`config.mk`:
```
export PLATFORM = asap7
export DESIGN_NAME = echo_timer
export DESIGN_NICKNAME = d
export VERILOG_FILES = /design/src/rtl/echo_timer.sv
export SDC_FILE = /design/constraint.sdc
export NUM_CORES = 1
export LEC_CHECK = 0
export BUFFER_PORTS_ARGS = -buffer_cell BUFx4_ASAP7_75t_R
export CORE_AREA = 1 1 9.5 9.7
export CORNER = WC
export CTS_BUF_LIST = BUFx4_ASAP7_75t_R BUFx8_ASAP7_75t_R
export CTS_CLUSTER_SIZE = 14
export DETAILED_ROUTE_END_ITERATION = 16
export DIE_AREA = 0 0 10.5 10.7
export GPL_TIMING_DRIVEN = 0
export PLACE_DENSITY = 0.84
export SLEW_MARGIN = 25
export SYNTH_ARGS = -nofsm -noshare
export SYNTH_HDL_FRONTEND = slang
export SYNTH_SLANG_ARGS = --single-unit
```
`constraint.sdc`:
```
# times in ps, capacitances in fF
create_clock -name gclk -period 510 [get_ports gclk]
set_input_delay 25.5 -clock gclk [delete_from_list [all_inputs] [get_ports gclk]]
set_output_delay 25.5 -clock gclk [all_outputs]
set_load 2 [all_outputs]
```
`src/rtl/echo_timer.sv`:
```
// Ultrasonic time-of-flight timer: requests a burst, blanks ring-down, then
// timestamps the first debounced rising echo or reports a listen-window timeout.
module echo_timer #(
    parameter int CNT_W          = 16,
    parameter int BLANK_CYCLES   = 270,
    parameter int TIMEOUT_CYCLES = 65000,
    parameter int DEBOUNCE       = 4
) (
    input  logic             gclk,
    input  logic             rst,
    input  logic             start,
    input  logic             burst_finish,
    input  logic             echo_in,
    output logic             burst_en,
    output logic             burst_rstn,
    output logic [CNT_W-1:0] tof_count,
    output logic             tof_valid,
    output logic             timeout,
    output logic             busy
);

    typedef enum logic [2:0] {IDLE, WAIT_BURST, BLANK, LISTEN, DONE} state_t;

    localparam int               RUN_W        = $clog2(DEBOUNCE + 1);
    localparam logic [CNT_W-1:0] BLANK_LAST   = CNT_W'(BLANK_CYCLES - 1);
    localparam logic [CNT_W-1:0] TIMEOUT_LAST = CNT_W'(TIMEOUT_CYCLES - 1);
    localparam logic [RUN_W-1:0] RUN_QUAL     = RUN_W'(DEBOUNCE);

    state_t           state, state_nxt;
    logic [CNT_W-1:0] cnt, cand, cand_now;
    logic [RUN_W-1:0] run, run_now;
    logic             echo_meta, echo_s, echo_prev;
    logic             echo_rise, qualify, expire;

    // echo_prev keeps running through BLANK so a level held across the
    // blank boundary is never mistaken for a rising edge.
    always_ff @(posedge gclk or posedge rst) begin
        if (rst) begin
            echo_meta <= 1'b0;
            echo_s    <= 1'b0;
            echo_prev <= 1'b0;
        end else begin
            // NOTE: non-blocking assignments let each flop take the previous
            // stage's old value, which is what makes this a 2-flop chain.
            echo_meta <= echo_in;
            echo_s    <= echo_meta;
            echo_prev <= echo_s;
        end
    end

    always_ff @(posedge gclk or posedge rst) begin
        if (rst) state <= IDLE;
        else     state <= state_nxt;
    end

    // Run length as of this cycle; a fresh rise restarts the candidate.
    always_comb begin
        echo_rise = echo_s & ~echo_prev;
        cand_now  = echo_rise ? cnt : cand;
        if (echo_rise)                 run_now = RUN_W'(1);
        else if (echo_s && run != '0)  run_now = run + RUN_W'(1);
        else                           run_now = '0;
        qualify = (state == LISTEN) && (run_now == RUN_QUAL);
        expire  = (state == LISTEN) && (cnt == TIMEOUT_LAST) && !qualify;
    end

    always_comb begin
        // NOTE: default first so every path assigns state_nxt and no latch forms.
        state_nxt = state;
        unique case (state)
            IDLE:       if (start)              state_nxt = WAIT_BURST;
            WAIT_BURST: if (burst_finish)       state_nxt = BLANK;
            BLANK:      if (cnt == BLANK_LAST)  state_nxt = LISTEN;
            LISTEN:     if (qualify || expire)  state_nxt = DONE;
            DONE:                               state_nxt = IDLE;
            default:                            state_nxt = IDLE;
        endcase
    end

    always_comb begin
        burst_en   = (state == WAIT_BURST);
        burst_rstn = (state != DONE);
        busy       = (state != IDLE);
    end

    always_ff @(posedge gclk or posedge rst) begin
        if (rst) begin
            cnt       <= '0;
            cand      <= '0;
            run       <= '0;
            tof_count <= '0;
            tof_valid <= 1'b0;
            timeout   <= 1'b0;
        end else begin
            tof_valid <= qualify;
            timeout   <= expire;
            if (qualify) tof_count <= cand_now;

            if (state == BLANK || state == LISTEN) cnt <= cnt + CNT_W'(1);
            else                                   cnt <= '0;

            if (state == LISTEN) begin
                cand <= cand_now;
                run  <= run_now;
            end else begin
                cand <= '0;
                run  <= '0;
            end
        end
    end

endmodule

```
`asap7_excerpts/config.mk`:
```
# Excerpt of asap7/config.mk
# The design's config.mk overrides what is set with ?=.
export DONT_USE_CELLS          = *x1p*_ASAP7* *xp*_ASAP7*
export DONT_USE_CELLS          += SDF* ICG*
export IO_PLACER_H             ?= M4
export IO_PLACER_V             ?= M5
export PLACE_DENSITY ?= 0.60
export MIN_ROUTING_LAYER       ?= M2
export MIN_CLK_ROUTING_LAYER   ?= M4
export MAX_ROUTING_LAYER       ?= M7
```
`asap7_excerpts/tech.lef`:
```
# Excerpt of asap7/lef/asap7_tech_1x_201209.lef
LAYER M2
  TYPE ROUTING ;
  DIRECTION HORIZONTAL ;
  WIDTH 0.018 ;
  PITCH 0.045 0.036 ;
END M2
LAYER M3
  TYPE ROUTING ;
  DIRECTION VERTICAL ;
  PITCH 0.036 ;
  WIDTH 0.018 ;
END M3
LAYER M4
  TYPE ROUTING ;
  DIRECTION HORIZONTAL ;
  PITCH 0.048 ;
  WIDTH 0.024 ;
END M4
LAYER M5
  TYPE ROUTING ;
  DIRECTION VERTICAL ;
  PITCH 0.048 ;
  WIDTH 0.024 ;
END M5
LAYER M6
  TYPE ROUTING ;
  DIRECTION HORIZONTAL ;
  PITCH 0.064 ;
  WIDTH 0.032 ;
END M6
LAYER M7
  TYPE ROUTING ;
  DIRECTION VERTICAL ;
  PITCH 0.064 ;
  WIDTH 0.032 ;
  TYPE ROUTING ;
  DIRECTION VERTICAL ;
END M7
# Excerpt of asap7/lef/asap7sc7p5t_28_R_1x_220121a.lef
SITE asap7sc7p5t
  CLASS CORE ;
  SIZE 0.054 BY 0.270 ;
END asap7sc7p5t
```
`asap7_excerpts/setRC.tcl`:
```
# Excerpt of asap7/setRC.tcl
# Resistance in kohm and capacitance in fF, per um of wire. Final timing uses extracted values instead.
set_layer_rc -layer M2 -resistance 4.62311E-02 -capacitance 1.84542E-01
set_layer_rc -layer M3 -resistance 3.63251E-02 -capacitance 1.53955E-01
set_layer_rc -layer M4 -resistance 2.03083E-02 -capacitance 1.89434E-01
set_layer_rc -layer M5 -resistance 1.93005E-02 -capacitance 1.71593E-01
set_layer_rc -layer M6 -resistance 1.18619E-02 -capacitance 1.76146E-01
set_layer_rc -layer M7 -resistance 1.25311E-02 -capacitance 1.47030E-01
set_wire_rc -signal -resistance 3.23151E-02 -capacitance 1.73323E-01
set_wire_rc -clock -resistance 5.13971E-02 -capacitance 1.44549E-01
```
`asap7_excerpts/cells.lib`:
```
/* An excerpt, not the whole library; the values are those that the flow read. Cells: for some kinds
   of gate, the type with the most total area after synthesis (run 1). It also covers part of the
   worst setup path after layout (run 1). Some of that path's arcs have their delay table, with only
   the index points near the path's slews and loads. Of an arc's conditions, only those that set its
   delay on the path are kept. Further tables are examples, with their first few index points only.
   All files have the units and conditions of the first. Other cells, attributes and tables are
   omitted. */
/* asap7/lib/NLDM/asap7sc7p5t_AO_RVT_SS_nldm_211120.lib.gz */
library (asap7sc7p5t_AO_RVT_SS_nldm_211120) {
  delay_model : table_lookup;
  capacitive_load_unit (1,ff);
  leakage_power_unit : "1pW";
  time_unit : "1ps";
  voltage_unit : "1V";
  nom_temperature : 100;
  nom_voltage : 0.63;
  operating_conditions (PVT_0P63V_100C) {
    process : 1;
    temperature : 100;
    voltage : 0.63;
  }
  power_lut_template (power_template_7x7_x1) {
    variable_1 : input_transition_time;
    variable_2 : total_output_net_capacitance;
  }
  cell (AOI211x1_ASAP7_75t_R) {
    area : 0.17496;
    leakage_power () {
      value : 1473.67;
    }
    pin (Y) {
      direction : output;
      function : "(!A1 * !B * !C) + (!A2 * !B * !C)";
      internal_power () {
        related_pin : "C";
        when : "(!A1 * !A2 * !B)";
        rise_power (power_template_7x7_x1) {
          index_1 ("5, 10");
          index_2 ("0.72, 1.44, 2.88");
          values ( \
            "0.17778, 0.179684, 0.181077", \
            "0.174078, 0.176203, 0.178723" \
          );
        }
      }
    }
    pin (A1) {
      direction : input;
      capacitance : 0.760731;
    }
    pin (A2) {
      direction : input;
      capacitance : 0.842862;
    }
    pin (B) {
      direction : input;
      capacitance : 0.820116;
    }
    pin (C) {
      direction : input;
      capacitance : 0.904409;
    }
  }
}
/* asap7/lib/NLDM/asap7sc7p5t_OA_RVT_SS_nldm_211120.lib.gz */
library (asap7sc7p5t_OA_RVT_SS_nldm_211120) {
  cell (OAI21x1_ASAP7_75t_R) {
    area : 0.11664;
    leakage_power () {
      value : 1909.21;
    }
    pin (Y) {
      direction : output;
      function : "(!A1 * !A2) + (!B)";
    }
    pin (A1) {
      direction : input;
      capacitance : 1.02824;
    }
    pin (A2) {
      direction : input;
      capacitance : 0.874367;
    }
    pin (B) {
      direction : input;
      capacitance : 1.16756;
    }
  }
}
/* asap7/lib/NLDM/asap7sc7p5t_SEQ_RVT_SS_nldm_220123.lib */
library (asap7sc7p5t_SEQ_RVT_SS_nldm_220123) {
  lu_table_template (delay_template_7x7) {
    variable_1 : input_net_transition;
    variable_2 : total_output_net_capacitance;
  }
  power_lut_template (passive_power_template_7x1) {
    variable_1 : input_transition_time;
  }
  cell (DFFASRHQNx1_ASAP7_75t_R) {
    area : 0.37908;
    leakage_power () {
      value : 4004.39;
    }
    pin (QN) {
      direction : output;
      function : "IQN";
      timing () {
        related_pin : "CLK";
        timing_sense : non_unate;
        timing_type : rising_edge;
        cell_fall (delay_template_7x7) {
          index_1 ("20, 40");
          index_2 ("1.44, 2.88, 5.76");
          values ( \
            "95.2297, 109.433, 129.978", \
            "102.134, 116.347, 136.878" \
          );
        }
      }
    }
    pin (CLK) {
      direction : input;
      capacitance : 0.433982;
      internal_power () {
        when : "(!D * !RESETN * !SETN * !QN)";
        rise_power (passive_power_template_7x1) {
          index_1 ("5, 10, 20");
          values ( \
            "0.212268, 0.210696, 0.208206" \
          );
        }
      }
    }
    pin (D) {
      direction : input;
      capacitance : 0.527811;
    }
    pin (RESETN) {
      direction : input;
      capacitance : 0.704025;
    }
    pin (SETN) {
      direction : input;
      capacitance : 1.02641;
    }
    ff (IQN,IQNN) {
      clear : "!SETN";
      clocked_on : "CLK";
      next_state : "!D";
      preset : "!RESETN";
    }
  }
}
/* asap7/lib/NLDM/asap7sc7p5t_SIMPLE_RVT_SS_nldm_211120.lib.gz */
library (asap7sc7p5t_SIMPLE_RVT_SS_nldm_211120) {
  lu_table_template (delay_template_7x7_x1) {
    variable_1 : input_net_transition;
    variable_2 : total_output_net_capacitance;
  }
  cell (AND2x2_ASAP7_75t_R) {
    area : 0.08748;
    pin (Y) {
      direction : output;
      function : "(A * B)";
      timing () {
        related_pin : "B";
        timing_sense : positive_unate;
        timing_type : combinational;
        cell_rise (delay_template_7x7_x1) {
          index_1 ("5, 10, 20");
          index_2 ("1.44, 2.88");
          values ( \
            "27.9971, 33.6814", \
            "29.6422, 35.3243", \
            "32.8624, 38.5289" \
          );
        }
      }
    }
    pin (A) {
      direction : input;
      capacitance : 0.447496;
    }
    pin (B) {
      direction : input;
      capacitance : 0.490388;
    }
  }
  cell (AND3x1_ASAP7_75t_R) {
    area : 0.08748;
    leakage_power () {
      value : 1507.8;
    }
    pin (Y) {
      direction : output;
      function : "(A * B * C)";
    }
    pin (A) {
      direction : input;
      capacitance : 0.548668;
    }
    pin (B) {
      direction : input;
      capacitance : 0.511133;
    }
    pin (C) {
      direction : input;
      capacitance : 0.510343;
    }
  }
  cell (OR2x4_ASAP7_75t_R) {
    area : 0.11664;
    pin (Y) {
      direction : output;
      function : "(A) + (B)";
      timing () {
        related_pin : "B";
        timing_sense : positive_unate;
        timing_type : combinational;
        cell_fall (delay_template_7x7_x1) {
          index_1 ("20, 40, 80");
          index_2 ("2.88, 5.76, 11.52");
          values ( \
            "53.5416, 59.776, 69.6947", \
            "59.5258, 65.7632, 75.6741", \
            "71.9738, 78.1753, 88.1076" \
          );
        }
      }
    }
    pin (A) {
      direction : input;
      capacitance : 0.47096;
    }
    pin (B) {
      direction : input;
      capacitance : 0.486329;
    }
  }
  cell (OR5x1_ASAP7_75t_R) {
    area : 0.11664;
    leakage_power () {
      value : 872.959;
    }
    pin (Y) {
      direction : output;
      function : "(A) + (B) + (C) + (D) + (E)";
    }
    pin (A) {
      direction : input;
      capacitance : 0.483058;
    }
    pin (B) {
      direction : input;
      capacitance : 0.434739;
    }
    pin (C) {
      direction : input;
      capacitance : 0.433194;
    }
    pin (D) {
      direction : input;
      capacitance : 0.434474;
    }
    pin (E) {
      direction : input;
      capacitance : 0.47167;
    }
  }
  cell (XOR2x2_ASAP7_75t_R) {
    area : 0.16038;
    pin (Y) {
      direction : output;
      function : "(A * !B) + (!A * B)";
      timing () {
        related_pin : "B";
        timing_sense : negative_unate;
        timing_type : combinational;
        when : "A";
        cell_rise (delay_template_7x7_x1) {
          index_1 ("20, 40");
          index_2 ("1.44, 2.88, 5.76");
          values ( \
            "53.2917, 59.2748, 69.5745", \
            "59.9333, 65.8999, 76.2168" \
          );
        }
      }
    }
    pin (A) {
      direction : input;
      capacitance : 0.847255;
    }
    pin (B) {
      direction : input;
      capacitance : 0.901156;
    }
  }
}
```
# Word level (Yosys, flattened, before mapping)
# Index checks and enable logic that the tools add are counted.
[op_classes]
n_addsub = 2
eq_ne = 11
mux = 11
bitwise_logic = 2
reduce_logical = 11
[ops]
columns = ["operator", "count"]
rows = [
  ["$mux 16", 3],
  ["$mux 3", 7],
  ["$add 16x1->16 const B", 1],
  ["$eq 16x16->1 const B", 1],
  ["$eq 16x9->1 const B", 1],
  ["$pmux 3 s4", 1],
  ["$eq 3x2->1 const B", 2],
  ["$ne 2x2->1 const B", 3],
  ["$reduce_bool 3->1", 2],
  ["$logic_and 1x1->1", 4],
  ["$reduce_and 4->1", 1],
  ["$add 3x1->3 const B", 1],
  ["$eq 3x1->1 const B", 1],
  ["$eq 3x3->1 const B", 1],
  ["$logic_not 3->1", 1],
  ["$ne 3x3->1 const B", 1],
  ["$logic_or 1x1->1", 2],
  ["$ne 2x1->1 const B", 1],
  ["$and 1x1->1", 1],
  ["$logic_not 1->1", 1],
  ["$not 1->1", 1],
]
[totals]
regBits = 59
in_bits = 5
out_inout_bits = 21
word_cells = 47

# Depth between registers and ports, before layout
# Gate-level depths: netlist (run 1).
[depth]
word_depth = 11
ltp_mapped = 6
depth_no_buf = 5

# Worst setup path after synthesis (run 1)
# No wires, ideal clock.
[synth_path]
kind = "register -> register"
from = "reg cnt[2]"
to = "reg cnt[12]"
setup_time_ps = 33.8
t_arrival_ps = 437.1
required_time_ps = 476.2
setup_slack_ps = 39.1
stages_incl_launch_ff = 6
n_path_buf = 0
synth_period_minus_slack_ps = 470.9
path_cell_list = "DFFASRHQNx1 -> OR5x2 -> OR4x2 -> OR2x4 -> XOR2x2 -> AND2x2"
[synth_between]
elab_chain_len = 2
[synth_rtl]
columns = ["element", "line", "text"]
rows = [
  ["from (decl)", "30", "logic [CNT_W-1:0] cnt, cand, cand_now;"],
  ["from (signal assigned)", "99", "if (state == BLANK || state == LISTEN) cnt <= cnt + CNT_W'(1);"],
  ["$add 16x1->16", "99", ""],
  ["$mux 16", "99", ""],
]
# Every way passes these cells.
# A chain may end at the register's enable or synchronous reset.

# Worst setup path in the final report (run 1)
[layout_path]
from = "reg cnt[1]"
to = "reg cnt[15]"
# Same word-level chain as after synthesis.

# Use of the excerpt's cells after synthesis (run 1)
[synth_cell_usage]
columns = ["cell", "count", "total_area_um2"]
rows = [
  ["DFFASRHQNx1", 59, 22.366],
  ["AOI211x1", 17, 2.974],
  ["AND3x1", 30, 2.624],
  ["OAI21x1", 20, 2.333],
  ["OR5x1", 16, 1.866],
  ["XOR2x2", 4, 0.642],
  ["AND2x2", 6, 0.525],
  ["OR2x4", 2, 0.233],
  ["other types (23)", 102, 8.019],
  ["total", 256, 41.582],
]

# Worst setup path after layout (run 1), arc by arc
# Loads are pin plus wire capacitance. Wire resistance can move a delay away from a plain table lookup.
[layout_launch]
kind = "register -> register"
launch_clock_arrival_ps = 87.4
[layout_arcs]
columns = ["cell", "pins", "edges", "wire_delay_in_ps", "in_slew_ps", "load_cap_fF", "arc_delay_ps", "t_out_ps"]
rows = [
  ["DFFASRHQNx1", "CLK to QN", "rise to fall", 0.0, 28.9, 5.52, 130.9, 218.4],
  ["OR5x2", "B to Y", "fall to fall", 0.9, 87.3, 4.70, 111.0, 330.3],
  ["OR4x2", "C to Y", "fall to fall", 0.8, 53.4, 3.66, 88.4, 419.5],
  ["OR2x4", "B to Y", "fall to fall", 0.4, 41.3, 1.74, 57.4, 477.4],
  ["XOR2x2", "B to Y", "fall to rise", 0.1, 21.2, 0.51, 49.8, 527.3],
  ["AND2x2", "B to Y", "rise to rise", 0.0, 14.3, 0.61, 27.7, 555.1],
]
[layout_path_end]
t_arrival_ps = 555.1
required_time_ps = 567.6
setup_slack_ps = 12.5

==> results of run 1 <==
[worst register-to-register path, stage delays in order (launching register included)]
cell         delay (ps)
DFFASRHQNx1         131
OR5x2               112
OR4x2                89
OR2x4                58
XOR2x2               50
AND2x2               28
[synth_stat cells, drive strengths merged]
cell        n  area (sq um)
AND4        3        0.3062
AND2        6        0.5249
AO31        1        0.2333
XNOR2       1        0.1604
OA211       2        0.2333
AOI211     17         2.974
OR2         4        0.4082
DFFASRHQN  59         22.37
XOR2        4        0.6415
AO21        2        0.1750
OR3        10        0.8748
TIEHI       1       0.04374
OR5        17         1.997
AND3       31         2.726
NAND2      13         1.137
NOR2        3        0.2624
BUF        17         1.385
AOI21       1        0.1166
OR4         9        0.9769
INV        33         1.458
AO22        1        0.1312
AND5        1        0.1166
OAI21      20         2.333
[timing repair]
item	in CTS	in global routing
hold buffers	5	0
endpoints found under the hold margin	18	0
setup buffers	0	0
[kinds of logic after synthesis]
family / count (synthesis) / share of synthesized area [%]
compound gates: 44 / 14.90
other cells: 1 / 0.1052
flops: 59 / 53.79
simple gates: 97 / 22.44
xor+xnor: 5 / 1.928
buf+inv: 50 / 6.837
[metal layers]
layer,vias up,share of wire (%),global-route usage (%)
M7,-,0,0
M3,164,52,16.31
M2,1511,35,16.96
M4,27,8.6,1.731
M5,0,4.2,4.665
M6,0,0,0
M1,1047,-,-
[through the flow]
| step | hold WS, ps | utilization (%) | area (sq um) | total power, mW | worst slack (ps) |
|---|---|---|---|---|---|
| final | 13.41 | 72.33 | 51.00 | 0.1493 | 12.52 |
| after global routing | 11.08 | 72.33 | 51.00 | 0.1546 | 8.201 |
| after CTS | 12.93 | 72.33 | 51.00 | 0.1501 | 13.86 |
| after detailed placement | 44.19 | 69.54 | 49.03 | 0.07474 | 19.28 |
| after global placement | 44.00 | 68.76 | 48.48 | 0.07354 | 20.78 |
| after floorplan | 6.643 | - | 44.12 | 0.07207 | 39.07 |
[final timing paths]
check,slack [ps],cells after the start,startpoint,endpoint
max,13,5,cnt[1]$_DFF_PP0_,cnt[15]$_DFF_PP0_
max in group asynchronous,368,6,rst,cnt[5]$_DFF_PP0_
min reg2reg,68,1,echo_meta$_DFF_PP0_,echo_s$_DFF_PP0_
max reg2reg,13,5,cnt[1]$_DFF_PP0_,cnt[15]$_DFF_PP0_
min in group asynchronous,15,4,rst,tof_valid$_DFF_PP0_
min,13,4,burst_finish,state[1]$_DFFE_PP0P_
[layout by cell type (no fill, tap or decap)]
| cell type | synthesis | routed |
|---|---|---|
| OA211x2 | 2 | 2 |
| BUFx6f | 1 | 1 |
| AND5x1 | 1 | 1 |
| OR4x1 | 5 | 5 |
| BUFx3 | 2 | 2 |
| NAND2x1 | 13 | 13 |
| AND3x1 | 30 | 30 |
| TIEHIx1 | 1 | 59 |
| AND2x2 | 6 | 6 |
| AO31x2 | 1 | 1 |
| OR4x2 | 4 | 4 |
| INVx1 | 32 | 31 |
| INVx4 | 0 | 2 |
| OR2x2 | 2 | 2 |
| BUFx12f | 0 | 2 |
| INVx3 | 0 | 2 |
| AND3x2 | 1 | 1 |
| OR5x2 | 1 | 1 |
| NOR2x1 | 3 | 3 |
| AO21x1 | 2 | 2 |
| AOI211x1 | 17 | 17 |
| OR3x1 | 10 | 10 |
| BUFx2 | 13 | 18 |
| INVx2 | 1 | 2 |
| OR5x1 | 16 | 16 |
| BUFx4 | 0 | 36 |
| AO22x1 | 1 | 1 |
| DFFASRHQNx1 | 59 | 59 |
| AOI21x1 | 1 | 1 |
| XNOR2x2 | 1 | 1 |
| OAI21x1 | 20 | 20 |
| XOR2x2 | 4 | 4 |
| AND4x1 | 3 | 3 |
| BUFx5 | 1 | 1 |
| BUFx8 | 0 | 1 |
| OR2x4 | 2 | 2 |
[flip-flops by register name, indices dropped and copies added, names as in the netlist, 3 cells and up]
register   flops
cnt           16
run            3
state          3
cand          16
tof_count     16
[power groups by stage]
| stage | clock network [mW] | logic, mW | registers (mW) |
|---|---|---|---|
| CTS | 0.0766 | 0.0117 | 0.0618 |
| global placement | 0 | 0.00995 | 0.0636 |
| global route | 0.0801 | 0.0127 | 0.0618 |
| floorplan | 0 | 0.00849 | 0.0636 |
| detailed placement | 0 | 0.0112 | 0.0635 |
| finish | 0.0756 | 0.0119 | 0.0618 |
[layout make-up]
cell class / count / area, sq um / share of cell area (%)
buffer: 17 / 1.385 / 2.716
inverter: 33 / 1.487 / 2.916
timing repair buffer: 32 / 3.441 / 6.747
clock buffer: 12 / 1.298 / 2.544
tie: 59 / 2.581 / 5.060
multi-input combinational: 146 / 16.33 / 32.02
clock inverter: 4 / 0.3062 / 0.6003
tap: 62 / 1.808 / 3.545
sequential: 59 / 22.37 / 43.85
==> flow_summary.ini, run 1 <==
[clocking]
clk_latency_ps = 89
ctsResizeCount = 0
cts_buffers = 9
h-tree-depth = 3
path_clk_slew_ps = 29
cts_buffer_depth = 2
cts_tree = built
cts-root-buf = BUFx4
clkSinkCount = 59

[sta]
finalSetupViolCount = 0
rsz0062_at_grt = no
drv_slew = 0
max_clock_freq_ghz = 2.010
slew-limit-headroom_pct = 66.18
tns_ps = 0
timing_hold_violations_final = 0
worstMarginPinSlew_ps = 108.2
layout_min_cycle_time_ps = 497.5
skew_ps = 6.458
period_share_pct = 97.55

[global_route]
grt_max_degree = 23
grt_use_total_pct = 8.051
grt-ovfl-total = 0
grt_first_pass_wirelength_um = 1140
first_global_vias = 2532

[cells_and_area]
area_delta_synth_final_pct = 22.65
n_antenna_cell = 0
finalNonFillerCells = 424
layout-drive-gt1-share_pct = 25.14
fillers = 326
num-nets-final = 362

[worst_setup_path]
cp_top_family = simple AND/OR/NAND/NOR gates
path_buf_inv = 0
critical_path_class = reg2reg
worst_path_max_delay_cell = DFFASRHQNx1
crit_required_ps = 568
cp.arrival_ps = 555
critPathLaunchType = register
end_kind = register
cp_max_fo = 7
crit_path_max_incr_delay_ps = 131
worstPathCellList = OR5x2, OR4x2, OR2x4, XOR2x2, AND2x2

[drt]
firstDrtPassIters = 4
wl_m2_um = 237
wl_per_cell_um = 1.585
via_count = 2749
wl_m4_um = 58
viasPerCell = 6.483
drc = 0
drtAntennaViolNets = 0
route.final.wire_length_um = 672
wl_m3_um = 349
initialDrtViolationCount = 52

[synth]
synth_warnings = 1
ys_types = 31
syn_inst = 256
ys_ff_latch = 59
synth_area_sq_um = 41.58
synth.avg_cell_area_sq_um = 0.1624
yosysSeqAreaShare_pct = 53.79

[power]
p_int_mw = 0.1028
p_leak_nw = 552.7
p_sw_mw = 0.04596
combinationalPowerShare_pct = 8.0
ir_worst_vdd_uv = 1087
switching_share_pct = 30.78
powerDensity_mw_per_mm2 = 2928
clockPowerShare_pct = 50.6
seqPwrFrac_pct = 41.4

[placement]
place_congestion = 0.5658
hpwl_um = 511.8
port_buffers = 25
dp_cells = 403

[floorplan]
num_io_pins = 26
start_util_pct = 58.97
rows = 31
fp.dieW_um = 10.50
die_h_um = 10.70
coreArea_sq_um = 70.51
dieArea_sq_um = 112.4

[outcome]
outcome = completed

[run]
max-cap-violations = 0

[min_path]
hold_class = in2reg
(Power assumes the default switching activity.)
==> inputs of run 2 (changes only) <==
Settings changed: RECOVER_POWER from default to 25.
==> flow_summary.ini, run 2 (synthesis gave the netlist of run 1 again) <==
[outcome]
outcome = completed

[worst_setup_path]
startpoint = cnt[1]$_DFF_PP0_
critical_path_class = reg2reg
critPathLaunchType = register
endpoint = cnt[12]$_DFF_PP0_
crit_required_ps = 570
rrSetupSlack_ps = 15
cp_max_fo = 7
end_kind = register
r2r_end = cnt[12]$_DFF_PP0_
r2r_start = cnt[1]$_DFF_PP0_
worst-r2r-cell-count = 5
cp.arrival_ps = 556

[floorplan]
start_util_pct = 58.97
fp.dieW_um = 10.50
num_io_pins = 26
dieArea_sq_um = 112.4
die_h_um = 10.70
rows = 31
coreArea_sq_um = 70.51

[sta]
finalSetupViolCount = 0
rsz0062_at_grt = no
tns_ps = 0
skew_ps = 6.386
drv_slew = 0
worstMarginPinSlew_ps = 211.3
slew-limit-headroom_pct = 33.97
timing_hold_violations_final = 0
max_clock_freq_ghz = 2.019
period_share_pct = 97.14
layout_min_cycle_time_ps = 495.4

[min_path]
hold_class = in2reg
hold_path_depth = 4

[drt]
wl_per_cell_um = 1.585
drc = 0
drtAntennaViolNets = 0
via_count = 2802
initialDrtViolationCount = 49
firstDrtPassIters = 4
viasPerCell = 6.608
route.final.wire_length_um = 672

[clocking]
cts_setup_buffers = 0
path_clk_slew_ps = 29
h-tree-depth = 3
clkSinkCount = 59
clk_latency_ps = 89
cts-root-buf = BUFx4
cts_buffers = 9
cts_tree = built
cts_buffer_depth = 2

[power]
p_leak_nw = 547.3
switching_share_pct = 30.89
clockPowerShare_pct = 50.9
power.total_mw = 0.1491
ir_worst_vdd_uv = 1090
powerDensity_mw_per_mm2 = 2935
seqPwrFrac_pct = 41.5
p_int_mw = 0.1025
p_sw_mw = 0.04604
combinationalPowerShare_pct = 7.7

[global_route]
grt_first_pass_wirelength_um = 1140
grt_use_total_pct = 8.051
grt_max_degree = 23
first_global_vias = 2532
grt-ovfl-total = 0

[cells_and_area]
final_cell_mix = DFFASRHQNx1, TIEHIx1, BUFx4, INVx1, AND3x1
fillers = 330
num-nets-final = 362
layout-drive-gt1-share_pct = 24.86
reg.largest.list = cand x16, cnt x16, tof_count x16
final_util_pct = 72.02
area_delta_synth_final_pct = 22.13
stdcell_area_sq_um = 50.78
n_antenna_cell = 0

[placement]
place_congestion = 0.5658
hpwl_um = 511.8
place_area_sq_um = 49.03
port_buffers = 25

[run]
max-cap-violations = 0
## run 2: repair_timing
action / in CTS / in global routing
hold buffers: 5 / 0
endpoints found under the hold margin: 18 / 0
resized for setup: 0 / 0
## run 2: how the worst min path moves through the flow
stage                       startpoint                   end  slack, ps
after CTS                 burst_finish  state[1]$_DFFE_PP0P_         13
after detailed placement       echo_in   echo_meta$_DFF_PP0_         44
after global routing      burst_finish  state[1]$_DFFE_PP0P_         11
final                     burst_finish  state[1]$_DFFE_PP0P_         14
after global placement         echo_in   echo_meta$_DFF_PP0_         44
after floorplan                echo_in   echo_meta$_DFF_PP0_          7
## run 2: power by group through the flow
| stage | logic, mW | registers [mW] | clock network, mW |
|---|---|---|---|
| after floorplan | 0.00849 | 0.0636 | 0 |
| after global placement | 0.00995 | 0.0636 | 0 |
| after detailed placement | 0.0112 | 0.0635 | 0 |
| after CTS | 0.0117 | 0.0618 | 0.0766 |
| after global routing | 0.0123 | 0.0618 | 0.0801 |
| final | 0.0115 | 0.0618 | 0.0758 |
## run 2: metrics by stage
stage          std cells  setup slack, ps  hold slack, ps
2_1_floorplan        314            39.07           6.643
3_3_place_gp         401            20.78           44.00
3_5_place_dp         403            19.28           44.19
4_1_cts              424            13.86           12.93
5_1_grt              424            8.201           11.08
6_report             424            14.59           13.74
## run 2: final cells by class
type / count / area [sq um] / area share (%)
multi-input combinational: 146 / 16.33 / 32.16
tie: 59 / 2.581 / 5.082
inverter: 33 / 1.458 / 2.871
clock buffer: 12 / 1.298 / 2.555
timing repair buffer: 32 / 3.251 / 6.403
tap: 62 / 1.808 / 3.560
sequential: 59 / 22.37 / 44.04
clock inverter: 4 / 0.3062 / 0.6029
buffer: 17 / 1.385 / 2.728
## run 2: worst max-delay path, stage by stage, from the launching register on
cell	delay, ps
DFFASRHQNx1	130
OR5x2	111
OR4x2	88
OR2x4	59
XOR2x2	51
AND2x2	28
## run 2: layer usage
layer / track usage (%) / up-vias / routed length, um
M4: 1.731 / 27 / 60
M7: 0 / - / 0
M5: 4.665 / 0 / 28
M2: 16.96 / 1540 / 232
M3: 16.31 / 188 / 350
M1: - / 1047 / -
M6: 0 / 0 / 0
